### src/rtl/perf_pkg.sv
// Shared types and constants for the performance counter bank: counting modes,
// the event index map used by the cpu/mem_hierarchy strobes, and index sizing.
package perf_pkg;

    typedef enum logic {
        CNT_LEVEL = 1'b0,
        CNT_EDGE  = 1'b1
    } cnt_mode_e;

    localparam int EV_COMMIT   = 0;
    localparam int EV_BR       = 1;
    localparam int EV_BR_OK    = 2;
    localparam int EV_JMP      = 3;
    localparam int EV_IHIT     = 4;
    localparam int EV_IMISS    = 5;
    localparam int EV_DHIT     = 6;
    localparam int EV_DMISS    = 7;
    localparam int EV_L2HIT    = 8;
    localparam int EV_L2MISS   = 9;
    localparam int EV_STALL_I  = 10;
    localparam int EV_STALL_D  = 11;
    localparam int EV_STALL_BR = 12;
    localparam int EV_STALL_LU = 13;
    localparam int EV_PF_REQ   = 14;
    localparam int EV_PF_EX    = 15;
    localparam int NUM_EV      = 16;

    // Index width for n counters; a single counter still gets a 1-bit index.
    function automatic int idx_width(input int n);
        return (n > 1) ? $clog2(n) : 1;
    endfunction

endpackage

### src/rtl/perf_counter_slice.sv
// One performance counter: level/edge event qualification, wrap or saturate on
// overflow, sticky overflow flag, per-counter mode bit and snapshot shadow.
module perf_counter_slice
    import perf_pkg::*;
#(
    parameter int CNT_W    = 32,
    parameter int INC_W    = 2,
    parameter int SATURATE = 0
) (
    input  logic             clk,
    input  logic             rst,
    input  logic             en,
    input  logic             clear,
    input  logic             snap,
    input  logic [INC_W-1:0] inc,
    input  logic             cfg_we,
    input  logic             cfg_edge,
    output logic [CNT_W-1:0] cnt,
    output logic [CNT_W-1:0] shadow,
    output logic             ovf
);

    localparam int SUM_W = CNT_W + 1;

    cnt_mode_e        mode;
    logic             prev;
    logic             inc_nz;
    logic             rise;
    logic [SUM_W-1:0] step;
    logic [SUM_W-1:0] sum;
    logic             carry;
    logic [CNT_W-1:0] cnt_nxt;

    assign inc_nz = |inc;
    assign rise   = inc_nz & ~prev;

    // NOTE: every signal gets a default at the top of always_comb so no path leaves it unassigned (no latch).
    always_comb begin
        step = '0;
        if (en) begin
            step = (mode == CNT_EDGE) ? SUM_W'(rise) : SUM_W'(inc);
        end
        sum     = SUM_W'(cnt) + step;
        carry   = sum[CNT_W];
        cnt_nxt = sum[CNT_W-1:0];
        // The carry also fires for all-ones plus any non-zero step, so it covers that case too.
        if (carry && (SATURATE != 0)) begin
            cnt_nxt = '1;
        end
    end

    // NOTE: sequential state uses non-blocking assignments so all flops see pre-edge values.
    always_ff @(posedge clk or negedge rst) begin
        if (!rst) begin
            cnt    <= '0;
            // NOTE: the shadow is a plain register bank, not a RAM, so it resets with everything else.
            shadow <= '0;
            ovf    <= 1'b0;
            mode   <= CNT_LEVEL;
            prev   <= 1'b0;
        end else begin
            prev <= inc_nz;
            if (cfg_we) begin
                mode <= cnt_mode_e'(cfg_edge);
            end
            if (snap) begin
                shadow <= cnt;
            end
            if (clear) begin
                cnt <= '0;
                ovf <= 1'b0;
            end else begin
                cnt <= cnt_nxt;
                if (carry) begin
                    ovf <= 1'b1;
                end
            end
        end
    end

endmodule

### src/rtl/perf_counter_bank.sv
// Bank of NUM_CNT event counters for cpu/cache statistics, with mode config
// decode and a registered one-cycle read port over live or shadow values.
module perf_counter_bank
    import perf_pkg::*;
#(
    parameter int NUM_CNT  = 16,
    parameter int CNT_W    = 32,
    parameter int INC_W    = 2,
    parameter int SATURATE = 0,
    parameter int IDX_W    = idx_width(NUM_CNT)
) (
    input  logic                     clk,
    input  logic                     rst,
    input  logic                     en,
    input  logic                     clear,
    input  logic                     snap,
    input  logic [NUM_CNT*INC_W-1:0] evt_inc,
    input  logic                     cfg_we,
    input  logic [IDX_W-1:0]         cfg_idx,
    input  logic                     cfg_edge,
    input  logic                     rd_req,
    input  logic [IDX_W-1:0]         rd_idx,
    input  logic                     rd_shadow,
    output logic                     rd_valid,
    output logic [CNT_W-1:0]         rd_data,
    output logic                     rd_err,
    output logic [NUM_CNT-1:0]       ovf
);

    logic [CNT_W-1:0] cnt    [NUM_CNT];
    logic [CNT_W-1:0] shadow [NUM_CNT];
    logic             rd_ok;
    logic [CNT_W-1:0] rd_mux;

    for (genvar gi = 0; gi < NUM_CNT; gi++) begin : g_slice
        // An out-of-range cfg_idx matches no slice, so the write is dropped.
        perf_counter_slice #(
            .CNT_W    (CNT_W),
            .INC_W    (INC_W),
            .SATURATE (SATURATE)
        ) u_slice (
            .clk      (clk),
            .rst      (rst),
            .en       (en),
            .clear    (clear),
            .snap     (snap),
            .inc      (evt_inc[gi*INC_W +: INC_W]),
            .cfg_we   (cfg_we && (cfg_idx == IDX_W'(gi))),
            .cfg_edge (cfg_edge),
            .cnt      (cnt[gi]),
            .shadow   (shadow[gi]),
            .ovf      (ovf[gi])
        );
    end

    // Reads see the registered counters, i.e. the value before this cycle's update.
    always_comb begin
        rd_ok  = (int'(rd_idx) < NUM_CNT);
        rd_mux = '0;
        for (int i = 0; i < NUM_CNT; i++) begin
            if (rd_idx == IDX_W'(i)) begin
                rd_mux = rd_shadow ? shadow[i] : cnt[i];
            end
        end
    end

    always_ff @(posedge clk or negedge rst) begin
        if (!rst) begin
            rd_valid <= 1'b0;
            rd_data  <= '0;
            rd_err   <= 1'b0;
        end else begin
            rd_valid <= rd_req;
            if (rd_req) begin
                rd_data <= rd_mux;
                rd_err  <= ~rd_ok;
            end else begin
                rd_err  <= 1'b0;
            end
        end
    end

endmodule

### config.mk
export PLATFORM = asap7
export DESIGN_NAME = perf_counter_bank
export DESIGN_NICKNAME = d
export VERILOG_FILES = /design/src/rtl/perf_pkg.sv /design/src/rtl/perf_counter_slice.sv /design/src/rtl/perf_counter_bank.sv
export SDC_FILE = /design/constraint.sdc
export NUM_CORES = 2
export LEC_CHECK = 0
export ABC_AREA = 1
export BUFFER_PORTS_ARGS = -buffer_cell BUFx2_ASAP7_75t_R
export CORE_MARGIN = 1.5
export CORE_UTILIZATION = 65
export CORNER = TC
export CTS_BUF_LIST = BUFx4_ASAP7_75t_R
export CTS_CLUSTER_SIZE = 28
export DETAILED_ROUTE_END_ITERATION = 10
export HOLD_SLACK_MARGIN = 8.0
export PLACE_DENSITY = 0.84
export SLEW_MARGIN = 0
export SYNTH_ARGS = -nofsm -noshare
export SYNTH_HDL_FRONTEND = slang
export SYNTH_SLANG_ARGS = --single-unit
export TNS_END_PERCENT = 30
### constraint.sdc
# times in ps, capacitances in fF
create_clock -name clk -period 800 [get_ports clk]
set_input_delay 160 -clock clk [delete_from_list [all_inputs] [get_ports clk]]
set_output_delay 160 -clock clk [all_outputs]
set_load 1 [all_outputs]
==> impl_metrics.yaml <==
critical_path:
  r2r-start: "g_slice[12].u_slice.mode$_DFFE_PN0P_"
  reg2reg_to: "g_slice[12].u_slice.ovf$_DFFE_PN0P_"
  worstPathRequired_ps: 916
  reg2reg_depth: 18
  crit_arrival_ps: 664
  crit_start: "g_slice[12].u_slice.mode$_DFFE_PN0P_"
  start_kind: "flop"
  cp_max_fo: 6
  endpoint: "g_slice[12].u_slice.ovf$_DFFE_PN0P_"
  r2r_setup_slack_ps: 252
  worstSetupPathType: "reg -> reg"
  critPathCaptureType: "flop"
floorplanning:
  ioPinCount: 99
  die_w_um: 41.2
  initial_core_util_pct: 65.7
  dieArea_mm2: 0.00169
  fp.coreArea_mm2: 0.00144
  row_count: 140
  die_h_um: 41.2
sta:
  slew_violations: 43
  fin_crit_sh_pct: 68.5
  timing.fmax_ghz: 1.82
  final-hold-violation-count: 0
  setup_viol: 0
  finalClockSkew_ps: 13.1
  slew_headroom_pct: -6.14
  grt_setup_unrepaired: "no"
  setup_tns_ps: 0
  max_slew.worst_pin.slew_ps: 340
  timing.final.crit_period_ps: 548
worst_hold_path:
  hp-class: "in -> async"
synth:
  yosys_register_bits: 1105
  syn-cell-area_um2: 947
  synthTopCellsByCount: "NOR2x1, AO21x1, DFFASRHQNx1"
  synth.most_common_cell: "NOR2x1"
  netlist_top_cells_area: "DFFASRHQNx1, NOR2x1, AO21x1, INVx1, AND3x1"
  synth_cells: 7058
  synth_compound_area_share_pct: 20.0
  synth_fa_ha_area_share_pct: 0.345
  synth_top_cell_area_share_pct: 44.2
  synth_xor_area_share_pct: 1.15
  yosysSeqAreaShare_pct: 44.2
  synth.largest_area_cell: "DFFASRHQNx1"
  synth-simple-area-share_pct: 27.6
  synth-warning-count: 1
  syn_area_per_cell_um2: 0.134
  synthFlopType: "DFFASRHQNx1"
  async_flop_share_pct: 100
  synth_comb_area_leader: "simple AND/OR/NAND/NOR gates"
  yosys.cell_types.count: 47
finish:
  antenna_cells: 0
  fin_cells: 8617
  syn2layout_area_growth_pct: 8.27
  nets: 8218
  layout-drive-gt1-share_pct: 13.6
  postLayoutCoreUtil_pct: 71.1
run_status:
  violations: "max-slew violations"
  status: "finished, violations left"
global_route:
  overflow: 0
  grt_pass1_vias: 60588
  grtUsageTotal_pct: 16.8
  grt_start_max_net_pins: 136
  grt_pass1_wl_mm: 35.7
cts:
  insertion_delay_ps: 140
  clock-sinks: 1105
  cts-buffers-inserted: 188
  path_clk_slew_ps: 18
  clockRootBuffer: "BUFx4"
  h-tree-depth: 4
  cts_tree: "built"
  max-clock-path-buffers: 3
pwr:
  vdd_drop_max_v: 0.00166
  pwr_density_cell_mw_per_mm2: 2450
  leakage_nw: 713
placed_design:
  placed_cells: 8312
  dpl.hpwl_mm: 18.0
  numPortBuffers: 97
  place_congestion: 0.675
detailed_routing:
  wire_per_inst_um: 2.83
  wl_m2_mm: 6.86
  wirelength_mm: 24.4
  firstDrtPassIters: 4
  viasPerCell: 8.19
  wl_m3_mm: 11.7
  drt_drc_violations_left: 0
  drt-initial-drc-count: 2409
  num_vias: 70594
  route.m4.wl_mm: 4.79
  ant_nets: 0
job:
  cap_violations: 0
==> final cells by class <==
cell class	count	area, um2
timing repair buffer	180	17.8
multi-input combinational	4767	465
tap	351	10.2
clock inverter	23	1.52
fill	7282	416
clock buffer	280	28.6
tie	1106	48.4
inverter	805	35.4
sequential	1105	419
==> sequential cells by signal, summed over array words and instances (netlist names) <==
signal / cells
g_slice.u_slice.shadow: 512
g_slice.u_slice.prev: 16
g_slice.u_slice.mode: 16
rd_data: 32
rd_valid: 1
g_slice.u_slice.ovf: 16
g_slice.u_slice.cnt: 512
==> cell families (layout without fill, tap and decap cells) <==
| family | Yosys count | after routing |
|---|---|---|
| and+or+nand+nor | 2807 | 2807 |
| AOI/OAI and AO/OA | 1876 | 1876 |
| buffers and inverters | 1184 | 1288 |
| DFF | 1105 | 1105 |
| xor gates and xnor gates | 68 | 68 |
| adders and majority gates | 16 | 16 |
| other | 2 | 1106 |
==> layout by cell type (no fill, tap or decap), types with 17 or more instances in the layout <==
cell	Yosys	routed
AND3x1	400	400
AND5x1	64	64
OR5x1	17	17
OA21x2	230	230
BUFx3	5	49
BUFx6f	1	18
AO221x1	34	34
INVx1	802	799
AO21x1	1112	1112
AND2x2	239	239
AOI22x1	32	32
OAI21x1	86	86
OR3x1	92	92
BUFx4	1	280
OA22x2	21	21
BUFx2	369	94
NOR3x1	33	33
AOI21x1	169	169
AO22x1	94	94
AO32x1	24	24
DFFASRHQNx1	1105	1105
INVx2	2	19
NOR2x1	1349	1349
XOR2x2	68	68
OR4x1	70	70
AND4x1	67	67
NAND2x1	353	353
OA211x2	30	30
NAND3x1	74	74
OAI22x1	18	18
TIEHIx1	1	1105
==> power breakdown <==
part | internal, mW | total [mW] | switching [mW] | leakage (nW)
Sequential | 0.953 | 0.982 | 0.0287 | 158
Combinational | 0.0790 | 0.309 | 0.230 | 520
Clock | 0.625 | 1.22 | 0.599 | 34.9
Total | 1.66 | 2.52 | 0.858 | 713
==> how the worst min path moves through the flow <==
stage          cells past startpoint                                          to                                  start
2_1_floorplan                      1        g_slice[13].u_slice.cnt[4]$_DFF_PN0_   g_slice[13].u_slice.cnt[4]$_DFF_PN0_
3_3_place_gp                       1        g_slice[13].u_slice.cnt[4]$_DFF_PN0_   g_slice[13].u_slice.cnt[4]$_DFF_PN0_
3_5_place_dp                       1       g_slice[11].u_slice.cnt[31]$_DFF_PN0_  g_slice[11].u_slice.cnt[31]$_DFF_PN0_
4_1_cts                            1  g_slice[10].u_slice.shadow[14]$_DFFE_PN0P_                                    rst
5_1_grt                            3          g_slice[11].u_slice.prev$_DFF_PN0_                            evt_inc[22]
6_report                           2  g_slice[10].u_slice.shadow[14]$_DFFE_PN0P_                                    rst
==> critical path, stage by stage (launching register included) <==
cell         delay (ps)
DFFASRHQNx1          79
INVx1                24
AND3x1               30
AO21x1               21
NAND2x1              14
OR2x2                31
FAx1                 30
NAND2x1              22
NOR2x1               19
NAND2x1              19
NOR2x1               30
AND3x1               46
AND2x2               35
NAND3x1              17
NOR2x1               21
AND2x2               30
NAND2x1              19
NOR2x1               13
OA21x2               23
==> stage by stage <==
| stage | total power [mW] | area, um2 | hold slack, ps | worst slack (ps) |
|---|---|---|---|---|
| 2_1_floorplan | 1.23 | 995 | 56.0 | 225 |
| 6_report | 2.52 | 1030 | 37.7 | 252 |
| 5_1_grt | 2.58 | 1030 | 23.2 | 240 |
| 4_1_cts | 2.50 | 1020 | 13.3 | 260 |
| 3_3_place_gp | 1.31 | 995 | 57.4 | 144 |
| 3_5_place_dp | 1.31 | 995 | 58.5 | 134 |
==> routing by layer <==
layer  GRT usage (%)  part of all wire (%)  vias up
M1                 -                     -    24502
M5              4.19                   3.7       39
M3              33.1                    48     6696
M7             0.169                  0.18        -
M4              6.78                    20      644
M6            0.0467                  0.12       14
M2              38.7                    28    38699
==> timing repair <==
action | in CTS | in global routing
setup buffers | 0 | 0
gates resized for setup | 0 | 0
endpoints found under the hold margin | 0 | 2
hold buffers | 0 | 1
Power figures use the tool's default switching activity.
